`src/rtl/core_lsu_pkg.sv`:
```
// Shared constants and types for the load/store unit: FSM state codes, access
// sizes and the latched operation descriptor.
package core_lsu_pkg;

    localparam logic [1:0] ST_IDLE = 2'd0;
    localparam logic [1:0] ST_REQ  = 2'd1;
    localparam logic [1:0] ST_RESP = 2'd2;
    localparam logic [1:0] ST_FIN  = 2'd3;

    localparam logic [1:0] SZ_B = 2'd0;
    localparam logic [1:0] SZ_H = 2'd1;
    localparam logic [1:0] SZ_W = 2'd2;

    typedef struct packed {
        logic [1:0] size;
        logic       sext;
        logic       store;
    } lsu_op_t;

    // Width of the bus-timeout counter; never below one bit.
    function automatic int cnt_width(input int cycles);
        return (cycles < 2) ? 1 : $clog2(cycles);
    endfunction

endpackage

```
`src/rtl/core_lsu_align.sv`:
```
// Byte-lane steering: store byte enables and replicated data, misalignment
// detection, and extraction/extension of load data from the bus word.
module core_lsu_align
    import core_lsu_pkg::*;
(
    input  logic [1:0]  size,
    input  logic        sext,
    input  logic [1:0]  offset,
    input  logic [31:0] store_data,
    input  logic [31:0] mem_word,
    output logic [3:0]  be,
    output logic [31:0] lane_data,
    output logic        misalign,
    output logic [31:0] load_data
);

    logic [31:0] shifted;

    always_comb begin
        shifted   = mem_word >> {offset, 3'b000};
        be        = 4'b1111;
        lane_data = store_data;
        misalign  = 1'b0;
        load_data = shifted;
        case (size)
            SZ_B: begin
                be        = 4'b0001 << offset;
                lane_data = {4{store_data[7:0]}};
                load_data = {{24{sext & shifted[7]}}, shifted[7:0]};
            end
            SZ_H: begin
                be        = 4'b0011 << offset;
                lane_data = {2{store_data[15:0]}};
                misalign  = offset[0];
                load_data = {{16{sext & shifted[15]}}, shifted[15:0]};
            end
            default: begin
                misalign  = (offset != 2'b00);
            end
        endcase
    end

endmodule

```
`src/rtl/core_lsu.sv`:
```
// Load/store unit: accepts one access at a time, runs a single aligned word
// transaction on the data-memory port and reports completion with DONE.
module core_lsu
    import core_lsu_pkg::*;
#(
    parameter int TIMEOUT_CYCLES = 256
) (
    input  logic        CLK,
    input  logic        RST,
    input  logic        START,
    input  logic        I_LB,
    input  logic        I_LH,
    input  logic        I_LW,
    input  logic        I_LBU,
    input  logic        I_LHU,
    input  logic        I_SB,
    input  logic        I_SH,
    input  logic        I_SW,
    input  logic [31:0] ADDR,
    input  logic [31:0] WDATA,
    output logic        BUSY,
    output logic        DONE,
    output logic [31:0] RDATA,
    output logic        MISALIGN,
    output logic        ERR,
    output logic        MEM_REQ,
    output logic        MEM_WE,
    output logic [31:0] MEM_ADDR,
    output logic [3:0]  MEM_BE,
    output logic [31:0] MEM_WDATA,
    input  logic        MEM_GNT,
    input  logic        MEM_RVALID,
    input  logic [31:0] MEM_RDATA
);

    localparam int             CW       = cnt_width(TIMEOUT_CYCLES);
    localparam logic [CW-1:0]  CNT_LAST = CW'(TIMEOUT_CYCLES - 1);

    logic [1:0]    state;
    lsu_op_t       op;
    lsu_op_t       in_op;
    lsu_op_t       a_op;
    logic [1:0]    op_off;
    logic [1:0]    a_off;
    logic [CW-1:0] cnt;
    logic [CW-1:0] cnt_next;
    logic          op_valid;
    logic          pend_misalign;
    logic          pend_err;
    logic [3:0]    a_be;
    logic [31:0]   a_lane;
    logic          a_misalign;
    logic [31:0]   a_load;

    always_comb begin
        op_valid    = $onehot({I_LB, I_LH, I_LW, I_LBU, I_LHU, I_SB, I_SH, I_SW});
        in_op.size  = SZ_W;
        in_op.sext  = I_LB | I_LH;
        in_op.store = I_SB | I_SH | I_SW;
        if (I_LB | I_LBU | I_SB) begin
            in_op.size = SZ_B;
        end else if (I_LH | I_LHU | I_SH) begin
            in_op.size = SZ_H;
        end
    end

    // The aligner sees the incoming op while idle and the latched op afterwards,
    // so a single instance serves both store steering and load extraction.
    assign a_op     = (state == ST_IDLE) ? in_op : op;
    assign a_off    = (state == ST_IDLE) ? ADDR[1:0] : op_off;
    assign cnt_next = (cnt == CNT_LAST) ? cnt : cnt + 1'b1;

    core_lsu_align u_align (
        .size       (a_op.size),
        .sext       (a_op.sext),
        .offset     (a_off),
        .store_data (WDATA),
        .mem_word   (MEM_RDATA),
        .be         (a_be),
        .lane_data  (a_lane),
        .misalign   (a_misalign),
        .load_data  (a_load)
    );

    always_ff @(posedge CLK) begin
        if (RST) begin
            state         <= ST_IDLE;
            op            <= '0;
            op_off        <= '0;
            cnt           <= '0;
            pend_misalign <= 1'b0;
            pend_err      <= 1'b0;
            BUSY          <= 1'b0;
            DONE          <= 1'b0;
            RDATA         <= '0;
            MISALIGN      <= 1'b0;
            ERR           <= 1'b0;
            MEM_REQ       <= 1'b0;
            MEM_WE        <= 1'b0;
            MEM_ADDR      <= '0;
            MEM_BE        <= '0;
            MEM_WDATA     <= '0;
        end else begin
            case (state)
                ST_IDLE: begin
                    if (START) begin
                        BUSY   <= 1'b1;
                        op     <= in_op;
                        op_off <= ADDR[1:0];
                        if (!op_valid) begin
                            pend_err <= 1'b1;
                            state    <= ST_FIN;
                        end else if (a_misalign) begin
                            pend_misalign <= 1'b1;
                            state         <= ST_FIN;
                        end else begin
                            MEM_REQ   <= 1'b1;
                            MEM_WE    <= in_op.store;
                            MEM_ADDR  <= {ADDR[31:2], 2'b00};
                            MEM_BE    <= a_be;
                            MEM_WDATA <= a_lane;
                            cnt       <= '0;
                            state     <= ST_REQ;
                        end
                    end
                end
                ST_REQ: begin
                    cnt <= cnt_next;
                    if (MEM_GNT) begin
                        MEM_REQ <= 1'b0;
                        if (op.store) begin
                            DONE  <= 1'b1;
                            state <= ST_FIN;
                        end else begin
                            state <= ST_RESP;
                        end
                    end else if (cnt == CNT_LAST) begin
                        MEM_REQ <= 1'b0;
                        RDATA   <= '0;
                        ERR     <= 1'b1;
                        DONE    <= 1'b1;
                        state   <= ST_FIN;
                    end
                end
                ST_RESP: begin
                    cnt <= cnt_next;
                    if (MEM_RVALID) begin
                        RDATA <= a_load;
                        DONE  <= 1'b1;
                        state <= ST_FIN;
                    end else if (cnt == CNT_LAST) begin
                        RDATA <= '0;
                        ERR   <= 1'b1;
                        DONE  <= 1'b1;
                        state <= ST_FIN;
                    end
                end
                ST_FIN: begin
                    // Rejected accesses arrive here with DONE low and spend one
                    // extra cycle raising it, keeping their latency at two cycles.
                    if (DONE) begin
                        DONE          <= 1'b0;
                        BUSY          <= 1'b0;
                        MISALIGN      <= 1'b0;
                        ERR           <= 1'b0;
                        pend_misalign <= 1'b0;
                        pend_err      <= 1'b0;
                        state         <= ST_IDLE;
                    end else begin
                        DONE     <= 1'b1;
                        MISALIGN <= pend_misalign;
                        ERR      <= pend_err;
                    end
                end
                default: state <= ST_IDLE;
            endcase
        end
    end

endmodule

```
`config.mk`:
```
export PLATFORM = ihp-sg13g2
export DESIGN_NAME = core_lsu
export DESIGN_NICKNAME = d
export VERILOG_FILES = /design/src/rtl/core_lsu_pkg.sv /design/src/rtl/core_lsu_align.sv /design/src/rtl/core_lsu.sv
export SDC_FILE = /design/constraint.sdc
export NUM_CORES = 1
export LEC_CHECK = 0
export BUFFER_PORTS_ARGS = -buffer_cell sg13g2_buf_2
export CAP_MARGIN = 15
export CORE_ASPECT_RATIO = 1.75
export CORE_UTILIZATION = 45
export CTS_CLUSTER_DIAMETER = 30
export DETAILED_ROUTE_END_ITERATION = 8
export PLACE_DENSITY = 0.75
export SLEW_MARGIN = 0
export SYNTH_ARGS = -nofsm -noshare
export SYNTH_HDL_FRONTEND = slang
export SYNTH_SLANG_ARGS = --single-unit
```
`constraint.sdc`:
```
create_clock -name CLK -period 1.6 [get_ports CLK]
set_input_delay 0.24 -clock CLK [delete_from_list [all_inputs] [get_ports CLK]]
set_output_delay 0.24 -clock CLK [all_outputs]
set_load 0.01 [all_outputs]
```
==> impl_results.md, run 1 <==
- Crit start category: flip-flop
- Clk sink count: 122
- CP Data Required Time: 1840 ps
- Failing checks: max-fanout violations
- Yosys cell types: 37
- Post-synth top cells: 139 x nand2_1, 122 x dfrbpq_1, 90 x a21oi_1
- Worst setup endpoint: MEM_WDATA[21]$_SDFFE_PP0P_
- DRT Pass-1 Iters: 4
- CP endpoint kind: flip-flop
- CTS tree: done
- Die X: 159.3 um
- Detailed router's first-iteration violation count: 436
- Max clock buf depth: 3
- Unrepaired setup endpoints after global routing: yes
- Tap cells: 0
- Post-Syn Instances: 757
- Synthesized cell area: 12160 sq um
- CP arrival: 1830 ps
- Crit Path Class: reg2reg
- Reg-to-Reg End: MEM_WDATA[21]$_SDFFE_PP0P_
- Avg Vias per Cell: 5.519
- Fin. Hold Viols: 0
- Max-fanout violation count: 1
- CTS Hold Buffers Added: 0
- Placer congestion estimate: 0.5943
- Cell Pwr Density: 551.2 nW/um^2
- Metal2 wire length: 17400 um
- Worst Max-Slew Pin Slew: 254.9 ps
- Cells on worst reg2reg path: 12
- Hold path depth: 3
- Via count: 6661
- Std-Cell Rows: 57
- Routed wl Metal4: 1070 um
- Leakage: 699.8 nW
- Fmax: 626.4 MHz
- Synth Register Bits: 122
- Mean Syn Cell Area: 16.07 sq um
- Worst-skew pair later-pin latency: 370 ps
- Synth-to-Final Area Change: 43.52%
- CTS buffer count: 49
- Synth top area cells: dfrbpq_1 49%, nand2_1 8.3%, a21oi_1 6.7%
- Fin cells: 1207
- Clock skew: 16.82 ps
- Yosys top cell area share: 49.14%
- Peak VDD IR: 8.280 mV
- Setup violations, final: 0
- ANT nets after route: 0
- Status: finished with violations
- Die Span Y: 252.5 um
- Sequential area share after synthesis: 49.14%
- Routed len/inst: 25.90 um
- Dominant cell type by area after synthesis: dfrbpq_1
- Global-route wire length before repair: 47320 um
- Gr usage total: 10.32%
- Core box area: 26680 sq um
- Reg clk slew, reported paths: 20 ps
- Nets: 1312
- Flop2flop setup slack: 3 ps
- Hold WC Path Type: in2reg
- Post-Route WL: 31260 um
- DP Cell Count: 1146
- Global route total overflow: 0
- Primary FF master, synth: dfrbpq_1
- Die ar.: 40210 sq um
- Hold slack final: 46.27 ps
- Most frequent cell after synthesis: nand2_1
- Reg2reg start: state[0]$_SDFFE_PP0P_
- Setup TNS: 0 ps
- Vias in the first global route: 6646
- Syn. warnings: 1
- Max_slew headroom: 89.84%
- Setup crit start: state[0]$_SDFFE_PP0P_
- DRC: 0
- Metal3 routed WL: 12760 um
- Crit-path max FO: 7
- H-tree levels: 5
- PortBufs: 212
- MaxCap Viol Count: 0
- Final worst path period need: 1597 ps
- Starting Density: 45.58%
- Layout cell share with drive strength beyond 1: 28.09%
- Max-slew violation count: 0
- DP HPWL: 25140 um
- Fin crit share: 99.78%
- Top-level I/O count: 215
- Largest net degree at the start of global routing: 17
- Total inserted antenna cells: 0
- Final design utilization: 65.42%
- Root buffer cell: buf_8
- Antenna violations before repair: 0
-- routing by layer --
| metal | track usage [%] | share of wire [%] |
|---|---|---|
| Metal2 | 28.15 | 56 |
| Metal3 | 14.55 | 41 |
| Metal4 | 0.1778 | 3.4 |
| Metal5 | 0 | 0.080 |
-- layout by cell type, fill, tap and decap left out, drive strengths merged, types with 13 or more instances in the layout --
cell type	instances
a21o	19
a22oi	18
inv	13
and2	33
nor3	47
a221oi	14
mux2	43
a21oi	91
buf	391
tiehi	122
dfrbpq	122
nand2	139
o21ai	23
nor2	76
-- timing repair --
action,CTS,global route
setup buffers,0,6
pin swaps,3,8
resized for setup,7,29
endpoints found under the setup margin,66,90
hold endpoints to repair,0,0
gates cloned,0,0
-- kinds of logic after synthesis --
kind of cell,count (synthesis),share of synthesized area (%)
DFF,122,49.14
AOI/OAI and AO/OA,165,13.81
other,2,0.1194
and+or+nand+nor,342,23.14
xor gates and xnor gates,6,0.7161
buffers and inverters,76,6.341
muxes,44,6.729
-- worst min-delay path by stage --
stage	startpoint	end	slack, ps
floorplan	pend_misalign$_SDFFE_PP0P_	pend_misalign$_SDFFE_PP0P_	270
global placement	RDATA[10]$_SDFFE_PP0P_	RDATA[10]$_SDFFE_PP0P_	270
detailed placement	RDATA[12]$_SDFFE_PP0P_	RDATA[12]$_SDFFE_PP0P_	280
CTS	ADDR[27]	MEM_ADDR[27]$_SDFFE_PP0P_	20
global route	ADDR[20]	MEM_ADDR[20]$_SDFFE_PP0P_	6
finish	ADDR[27]	MEM_ADDR[27]$_SDFFE_PP0P_	50
-- state kept, by name (all words and copies together) (netlist names) --
register / cells
BUSY: 1
DONE: 1
ERR: 1
MEM_ADDR: 30
MEM_BE: 4
MEM_REQ: 1
MEM_WDATA: 32
MEM_WE: 1
MISALIGN: 1
RDATA: 32
cnt: 8
op: 4
op_off: 2
pend_err: 1
pend_misalign: 1
state: 2
-- power by group --
part	switching, W	internal (W)	total, W
sequential	0.0000434	0.00427	0.00432
clock	0.00118	0.00297	0.00415
combinational	0.000622	0.000531	0.00115
-- stage by stage --
| step | power [W] | instance area [sq um] | worst slack [ps] |
|---|---|---|---|
| after floorplan | 0.005015 | 13050 | 22.72 |
| after global placement | 0.005405 | 15680 | -36.78 |
| after detailed placement | 0.005420 | 15680 | -159.8 |
| after CTS | 0.009588 | 17250 | 17.64 |
| after global routing | 0.009927 | 17450 | -92.14 |
| final | 0.009620 | 17450 | 3.463 |
-- critical path, cell delays in order, from the launching register on --
cell and delay [ps]:
dfrbpq_2 190, nor2_2 120, mux2_2 240, buf_2 90, nor2_2 80, a221oi_1 70
buf_1 100, or4_1 190, buf_8 110, buf_8 90, buf_8 80, nor2_1 70
nor3_1 40
-- cell type report --
class	instances	area, sq um
multi-input cells	557	5499
inverters	7	38.10
repair buffers	342	3502
clock inverters	6	32.66
flip-flops and latches	122	5978
fillers	1365	9228
clock buffers	49	1504
tie cells	124	899.9
(Power assumes the default switching activity.)
==> inputs of run 2 (changes only) <==
- CTS_BUF_LIST: unset -> sg13g2_buf_8
==> run 2 against run 1 <==
Net effect: the flow still finishes with violations (max-fanout violations); hold slack better by 64 ps; clock power is 20% lower; sequential cell count stayed put; die area stayed put; non-clock buffer count is 2 lower; critical path depth is 3 lower; critical endpoint is now RDATA[24]$_SDFFE_PP0P_; critical path type unchanged; final area is 0.73% lower; count of clock-buffer cells in the layout stayed put; combinational power hardly changed.
==> impl_results.md, run 2 (synthesized netlist as in run 1, its figures left out) <==
- Die X: 159.3 um (unchanged)
- Most common cell after layout, fill and taps aside: buf_2 (unchanged)
- Die ar.: 40210 sq um (unchanged)
- Dpl cell area: 15680 sq um (unchanged)
- CP arrival: 1740 ps (was 1830 ps)
- Worst path max stage delay: 260 ps (was 240 ps)
- Unrepaired setup endpoints after global routing: yes (unchanged)
- Global routing's busiest layer: Metal2 (unchanged)
- Post-Route WL: 31180 um (was 31260 um)
- Worst path most repeated cell: a21oi_2 (was buf_8)
- H-tree levels: 5 (unchanged)
- Setup violations, final: 0 (unchanged)
- Routed wl Metal4: 1009 um (was 1070 um)
- Top-level I/O count: 215 (unchanged)
- CP delay by family, top: multiplexers (was simple AND/OR/NAND/NOR gates)
- Worst path slowest cell: mux2_2 (unchanged)
- Metal2 wire length: 17380 um (was 17400 um)
- Routed len/inst: 25.87 um (was 25.90 um)
- CTS buffer count: 49 (unchanged)
- Max-fanout violation count: 1 (unchanged)
- Area of the multi-input gates: 5637 sq um (was 5499 sq um)
- CTS tree: done (unchanged)
- Avg Vias per Cell: 5.540 (was 5.519)
- CTS Hold Buffers Added: 0 (unchanged)
- Vias in the first global route: 6621 (was 6646)
- Crit Path Class: reg2reg (unchanged)
- FF+latch area: 5980 sq um (was 5978 sq um)
- DP HPWL: 25140 um (unchanged)
- Core box area: 26680 sq um (unchanged)
- Leakage: 701.8 nW (was 699.8 nW)
- Fmax: 636.3 MHz (was 626.4 MHz)
- Buf/Inv on CP: 2 (was 5)
- Nets: 1310 (was 1312)
- Metal3 routed WL: 12780 um (was 12760 um)
- Worst-skew pair later-pin latency: 300 ps (was 370 ps)
- Top Registers: MEM_WDATA: 32 flops, RDATA: 32 flops, MEM_ADDR: 30 flops (unchanged)
- Crit-path max FO: 7 (unchanged)
- Max-slew violation count: 0 (unchanged)
- Max clock buf depth: 3 (unchanged)
- Tap cells: 0 (unchanged)
- Layout cell share with drive strength beyond 1: 30.29% (was 28.09%)
- Max_slew headroom: 89.65% (was 89.84%)
- Synth-to-Final Area Change: 42.47% (was 43.52%)
- DRC: 0 (unchanged)
- Gr usage total: 10.23% (was 10.32%)
- Starting Density: 45.58% (unchanged)
- DRT Pass-1 Iters: 4 (unchanged)
- Design area: 17330 sq um (was 17450 sq um)
- Most frequent cells in the layout: 227 x buf_2, 129 x nand2_1, 122 x tiehi (was 229 x buf_2, 138 x nand2_1, 122 x tiehi)
- Metal2 usage: 27.68% (was 28.15%)
- Root buffer cell: buf_8 (unchanged)
- Global-route wire length before repair: 46930 um (was 47320 um)
- Global route total overflow: 0 (unchanged)
- Crit start category: flip-flop (unchanged)
- PortBufs: 212 (unchanged)
- Clock skew: 6.388 ps (was 16.82 ps)
- Metal3 Use GR: 14.50% (was 14.55%)
- Detailed router's first-iteration violation count: 482 (was 436)
- Hold WC Path Type: in2reg (unchanged)
- Fin. Hold Viols: 0 (unchanged)
- Die Span Y: 252.5 um (unchanged)
- Antenna violations before repair: 0 (unchanged)
- Placer congestion estimate: 0.5943 (unchanged)
- Total inserted antenna cells: 0 (unchanged)
- Peak VDD IR: 8.922 mV (was 8.280 mV)
- Cell Pwr Density: 506.2 nW/um^2 (was 551.2 nW/um^2)
- CP endpoint kind: flip-flop (unchanged)
- Largest net degree at the start of global routing: 17 (unchanged)
- ANT nets after route: 0 (unchanged)
- Worst Max-Slew Pin Slew: 259.6 ps (was 254.9 ps)
- CP Data Required Time: 1770 ps (was 1840 ps)
- MaxCap Viol Count: 0 (unchanged)
- Clk sink count: 122 (unchanged)
- Std-Cell Rows: 57 (unchanged)
- Fin crit share: 98.23% (was 99.78%)
- Failing checks: max-fanout violations (unchanged)
- Critical Path, Cell by Cell: nor2_2 > mux2_2 > buf_8 > mux4_1 > nor2b_2 > a21oi_2 > buf_2 > a21o_1 > a21oi_2 (was nor2_2 > mux2_2 > buf_2 > nor2_2 > a221oi_1 > buf_1 > or4_1 > buf_8 > buf_8 > buf_8 > nor2_1 > nor3_1)
- Final design utilization: 64.94% (was 65.42%)
- Fillers: 1381 (was 1365)
- Reg clk slew, reported paths: 30 ps (was 20 ps)
- Status: finished with violations (unchanged)
- Setup TNS: 0 ps (unchanged)
- Metal4 Use GR: 0.3001% (was 0.1778%)
- Total Power: 0.008772 W (was 0.009620 W)
- Via count: 6676 (was 6661)
- Final worst path period need: 1572 ps (was 1597 ps)
## run 2: cell types whose count changed in the layout (fill, tap and decap cells not counted), moves of 2 or more
cell and change:
buf_16 -13, nor3_2 +5, nand2_1 -9, buf_2 -2, buf_4 -2, a21oi_2 +13
a21oi_1 -13, nor3_1 -5, nand2_2 +9, buf_8 +16
## run 2: layout make-up
class	instances	area share, %
inverters	7	0.2199
clock inverters	6	0.1885
flip-flops and latches	122	34.51
clock buffers	49	6.670
tie cells	124	5.194
multi-input cells	557	32.53
repair buffers	340	20.68
## run 2: timing repair
action	in CTS	in global routing
pin swaps	1	17
setup buffers	0	5
gates resized for setup	8	60
setup endpoints to repair	70	88
## run 2: through the flow
| step | worst slack (ps) | std cells | hold slack (ps) |
|---|---|---|---|
| 2_1_floorplan | 22.72 | 879 | 273.5 |
| 3_3_place_gp | -36.78 | 1146 | 273.4 |
| 3_5_place_dp | -159.8 | 1146 | 279.0 |
| 4_1_cts | 8.777 | 1200 | 96.15 |
| 5_1_grt | -31.83 | 1205 | 77.69 |
| 6_report | 28.37 | 1205 | 110.0 |
## run 2: worst paths after layout
path,cells after the start,from,slack [ps],end
hold reg to reg,2,RDATA[12]$_SDFFE_PP0P_,280,RDATA[12]$_SDFFE_PP0P_
setup reg to reg,9,state[1]$_SDFFE_PP0P_,30,RDATA[24]$_SDFFE_PP0P_
setup / recovery,9,state[1]$_SDFFE_PP0P_,30,RDATA[24]$_SDFFE_PP0P_
hold / removal,3,ADDR[16],110,MEM_ADDR[16]$_SDFFE_PP0P_
## run 2: tightest hold or removal path, delay by kind of cell
kind	cells	cell delay [ps]
AND/OR/NAND/NOR	1	30
AO/OA/AOI/OAI	1	40
buffers and inverters	1	60
## run 2: per-layer routing
metal   vias to the layer above  part of all wire [%]
Metal1                     3466                     -
Metal5                        -                     0
Metal3                      154                    41
Metal4                        0                   3.2
Metal2                     3056                    56
## run 2: power breakdown
| part | switching (W) | internal [W] | total (W) |
|---|---|---|---|
| registers | 0.0000435 | 0.00427 | 0.00432 |
| clock network | 0.00105 | 0.00225 | 0.00330 |
| logic | 0.000624 | 0.000529 | 0.00115 |
| total | 0.00172 | 0.00705 | 0.00877 |
==> inputs of run 3 (changes only) <==
--- a/config.mk
+++ b/config.mk
@@ -13,5 +13,5 @@
 export CTS_CLUSTER_DIAMETER = 30
 export DETAILED_ROUTE_END_ITERATION = 8
-export PLACE_DENSITY = 0.75
+export PLACE_DENSITY = 0.72
 export SLEW_MARGIN = 0
 export SYNTH_ARGS = -nofsm -noshare
==> constraint.sdc (replaced) <==
create_clock -name CLK -period 1.5 [get_ports CLK]
set_input_delay 0.225 -clock CLK [delete_from_list [all_inputs] [get_ports CLK]]
set_output_delay 0.225 -clock CLK [all_outputs]
set_load 0.1 [all_outputs]
==> run 3 against run 2 <==
Net effect: the flow finishes with violations (max-fanout violations, negative setup slack); fmax grew 2.5%; count of clock-buffer cells in the layout did not move; global-route usage down 0.12 points; final cell count up 0.58%; sequential power up 6.5%; non-clock buffer count increased by 7; first-iteration DRC count is 31% lower; utilization grew 1.4 points; final area increased by 2.1%; combinational power increased by 36%; hold slack worse by 11 ps; via count increased by 0.69%; critical path type unchanged; highest routed layer unchanged.
==> impl_results.md, run 3 (synthesized netlist as in run 1, its figures left out) <==
- Flop2flop setup slack: -30 ps (was 30 ps)
- Crit-path max FO: 5 (was 7)
- Post-Route WL: 31620 um (was 31180 um)
- Critical Path, Cell by Cell: nor2_2 > buf_1 > mux2_2 > buf_8 > mux2_1 > mux2_1 > a21oi_2 > buf_2 > a21o_1 > a21oi_2 (was nor2_2 > mux2_2 > buf_8 > mux4_1 > nor2b_2 > a21oi_2 > buf_2 > a21o_1 > a21oi_2)
- Status: finished with violations (unchanged)
- Die Span Y: 252.5 um (unchanged)
- DRC: 0 (unchanged)
- Final worst path period need: 1533 ps (was 1572 ps)
- Antenna violations before repair: 0 (unchanged)
- H-tree levels: 5 (unchanged)
- Tap cells: 0 (unchanged)
- MaxCap Viol Count: 0 (unchanged)
- Core box area: 26680 sq um (unchanged)
- CP arrival: 1710 ps (was 1740 ps)
- Max_slew headroom: 88.93% (was 89.65%)
- DRT Pass-1 Iters: 4 (unchanged)
- Detailed router's first-iteration violation count: 332 (was 482)
- Clock skew: 9.539 ps (was 6.388 ps)
- Unrepaired setup endpoints after global routing: yes (unchanged)
- CTS tree: done (unchanged)
- Clk sink count: 122 (unchanged)
- Worst path slowest cell: mux2_2 (unchanged)
- Global route total overflow: 0 (unchanged)
- Worst-skew pair later-pin latency: 300 ps (about the same)
- Max-slew violation count: 0 (unchanged)
- Total inserted antenna cells: 0 (unchanged)
- Worst Max-Slew Pin Slew: 277.6 ps (was 259.6 ps)
- Avg Vias per Cell: 5.546 (was 5.540)
- DP HPWL: 24660 um (was 25140 um)
- Top Registers: MEM_WDATA: 32 flops, RDATA: 32 flops, MEM_ADDR: 30 flops (unchanged)
- Routed len/inst: 26.09 um (was 25.87 um)
- Largest net degree at the start of global routing: 17 (unchanged)
- Starting Density: 45.58% (unchanged)
- Hold WC Path Type: in2reg (unchanged)
- Top-level I/O count: 215 (unchanged)
- Peak VDD IR: 8.230 mV (was 8.922 mV)
- Reg clk slew, reported paths: 30 ps (about the same)
- Worst path max stage delay: 210 ps (was 260 ps)
- ANT nets after route: 0 (unchanged)
- Crit Path Class: reg2reg (unchanged)
- PortBufs: 212 (unchanged)
- Fin. Hold Viols: 0 (unchanged)
- Die ar.: 40210 sq um (unchanged)
- Most common cell after layout, fill and taps aside: buf_2 (unchanged)
- Fin crit share: 102.2% (was 98.23%)
- CTS buffer count: 49 (unchanged)
- CP endpoint kind: flip-flop (unchanged)
- Placer congestion estimate: 0.5862 (was 0.5943)
- Setup violations, final: 23 (was 0)
- Most frequent cells in the layout: 229 x buf_2, 124 x nand2_1, 122 x tiehi (was 227 x buf_2, 129 x nand2_1, 122 x tiehi)
- Nets: 1317 (was 1310)
- Gr usage total: 10.11% (was 10.23%)
- Via count: 6722 (was 6676)
- Layout cell share with drive strength beyond 1: 32.59% (was 30.29%)
- Die X: 159.3 um (unchanged)
- Worst setup margin: -33.05 ps (was 28.37 ps)
- CP Data Required Time: 1670 ps (was 1770 ps)
- DP Cell Count: 1146 (unchanged)
- Fmax: 652.3 MHz (was 636.3 MHz)
- Leakage: 692.2 nW (was 701.8 nW)
- Crit start category: flip-flop (unchanged)
- Synth-to-Final Area Change: 45.44% (was 42.47%)
- Fin cells: 1212 (was 1205)
- Max-fanout violation count: 1 (unchanged)
- Failing checks: max-fanout violations, negative setup slack (was max-fanout violations)
- Std-Cell Rows: 57 (unchanged)
- Cell Pwr Density: 550.0 nW/um^2 (was 506.2 nW/um^2)
- Vias in the first global route: 6636 (was 6621)
- Global-route wire length before repair: 46390 um (was 46930 um)
- Root buffer cell: buf_8 (unchanged)
- Hold slack final: 98.71 ps (was 110.0 ps)
- Total Power: 0.009728 W (was 0.008772 W)
- Max clock buf depth: 3 (unchanged)
run 3: what timing repair did:
action,in CTS,in global routing
setup buffers,4,10
hold buffers,0,0
pin swaps,6,50
setup endpoints to repair,86,98
gates resized for setup,23,82
run 3: metrics by stage:
step | setup TNS, ps | util (%) | setup WS, ps | instance area (sq um)
final | -227.7 | 66.29 | -33.05 | 17690
after global routing | -5842 | 66.29 | -109.5 | 17690
after CTS | -510.9 | 63.81 | -36.01 | 17030
after detailed placement | -11500 | 58.67 | -189.4 | 15650
after global placement | -7340 | 58.67 | -123.6 | 15650
after floorplan | -2400 | - | -41.69 | 13110
run 3: area by class of cell:
type / count / area, sq um
fill: 1334 / 8994
inverter: 7 / 38.10
sequential: 122 / 5978
timing repair buffer: 347 / 3821
clock buffer: 49 / 1156
multi-input combinational: 557 / 5763
tie: 124 / 899.9
clock inverter: 6 / 32.66
run 3: critical path: cells and delay by family (launching register included):
family                 cells  cell delay (ps)
buffers and inverters      3              340
AO/OA/AOI/OAI              3              330
flip-flops                 1              180
AND/OR/NAND/NOR            1               90
multiplexers               3              460
run 3: routing by layer:
layer	up-vias	GRT usage, %	wire [um]	part of all wire, %
Metal5	-	0	0	0
Metal3	156	14.92	13320	42
Metal2	3084	26.71	17260	55
Metal4	0	0.2000	1039	3.3
Metal1	3482	-	-	-
run 3: path summary, 6_finish.rpt:
path / start / endpoint / cells after the start
setup / recovery: state[1]$_SDFFE_PP0P_ / RDATA[22]$_SDFFE_PP0P_ / 10
hold reg to reg: RDATA[10]$_SDFFE_PP0P_ / RDATA[10]$_SDFFE_PP0P_ / 2
hold / removal: ADDR[13] / MEM_ADDR[13]$_SDFFE_PP0P_ / 3
setup reg to reg: state[1]$_SDFFE_PP0P_ / RDATA[22]$_SDFFE_PP0P_ / 10
run 3: power breakdown:
| part | internal (W) | switching, W |
|---|---|---|
| Clock | 0.00240 | 0.00118 |
| Sequential | 0.00456 | 0.0000417 |
| Combinational | 0.000626 | 0.000930 |
| Total | 0.00758 | 0.00215 |
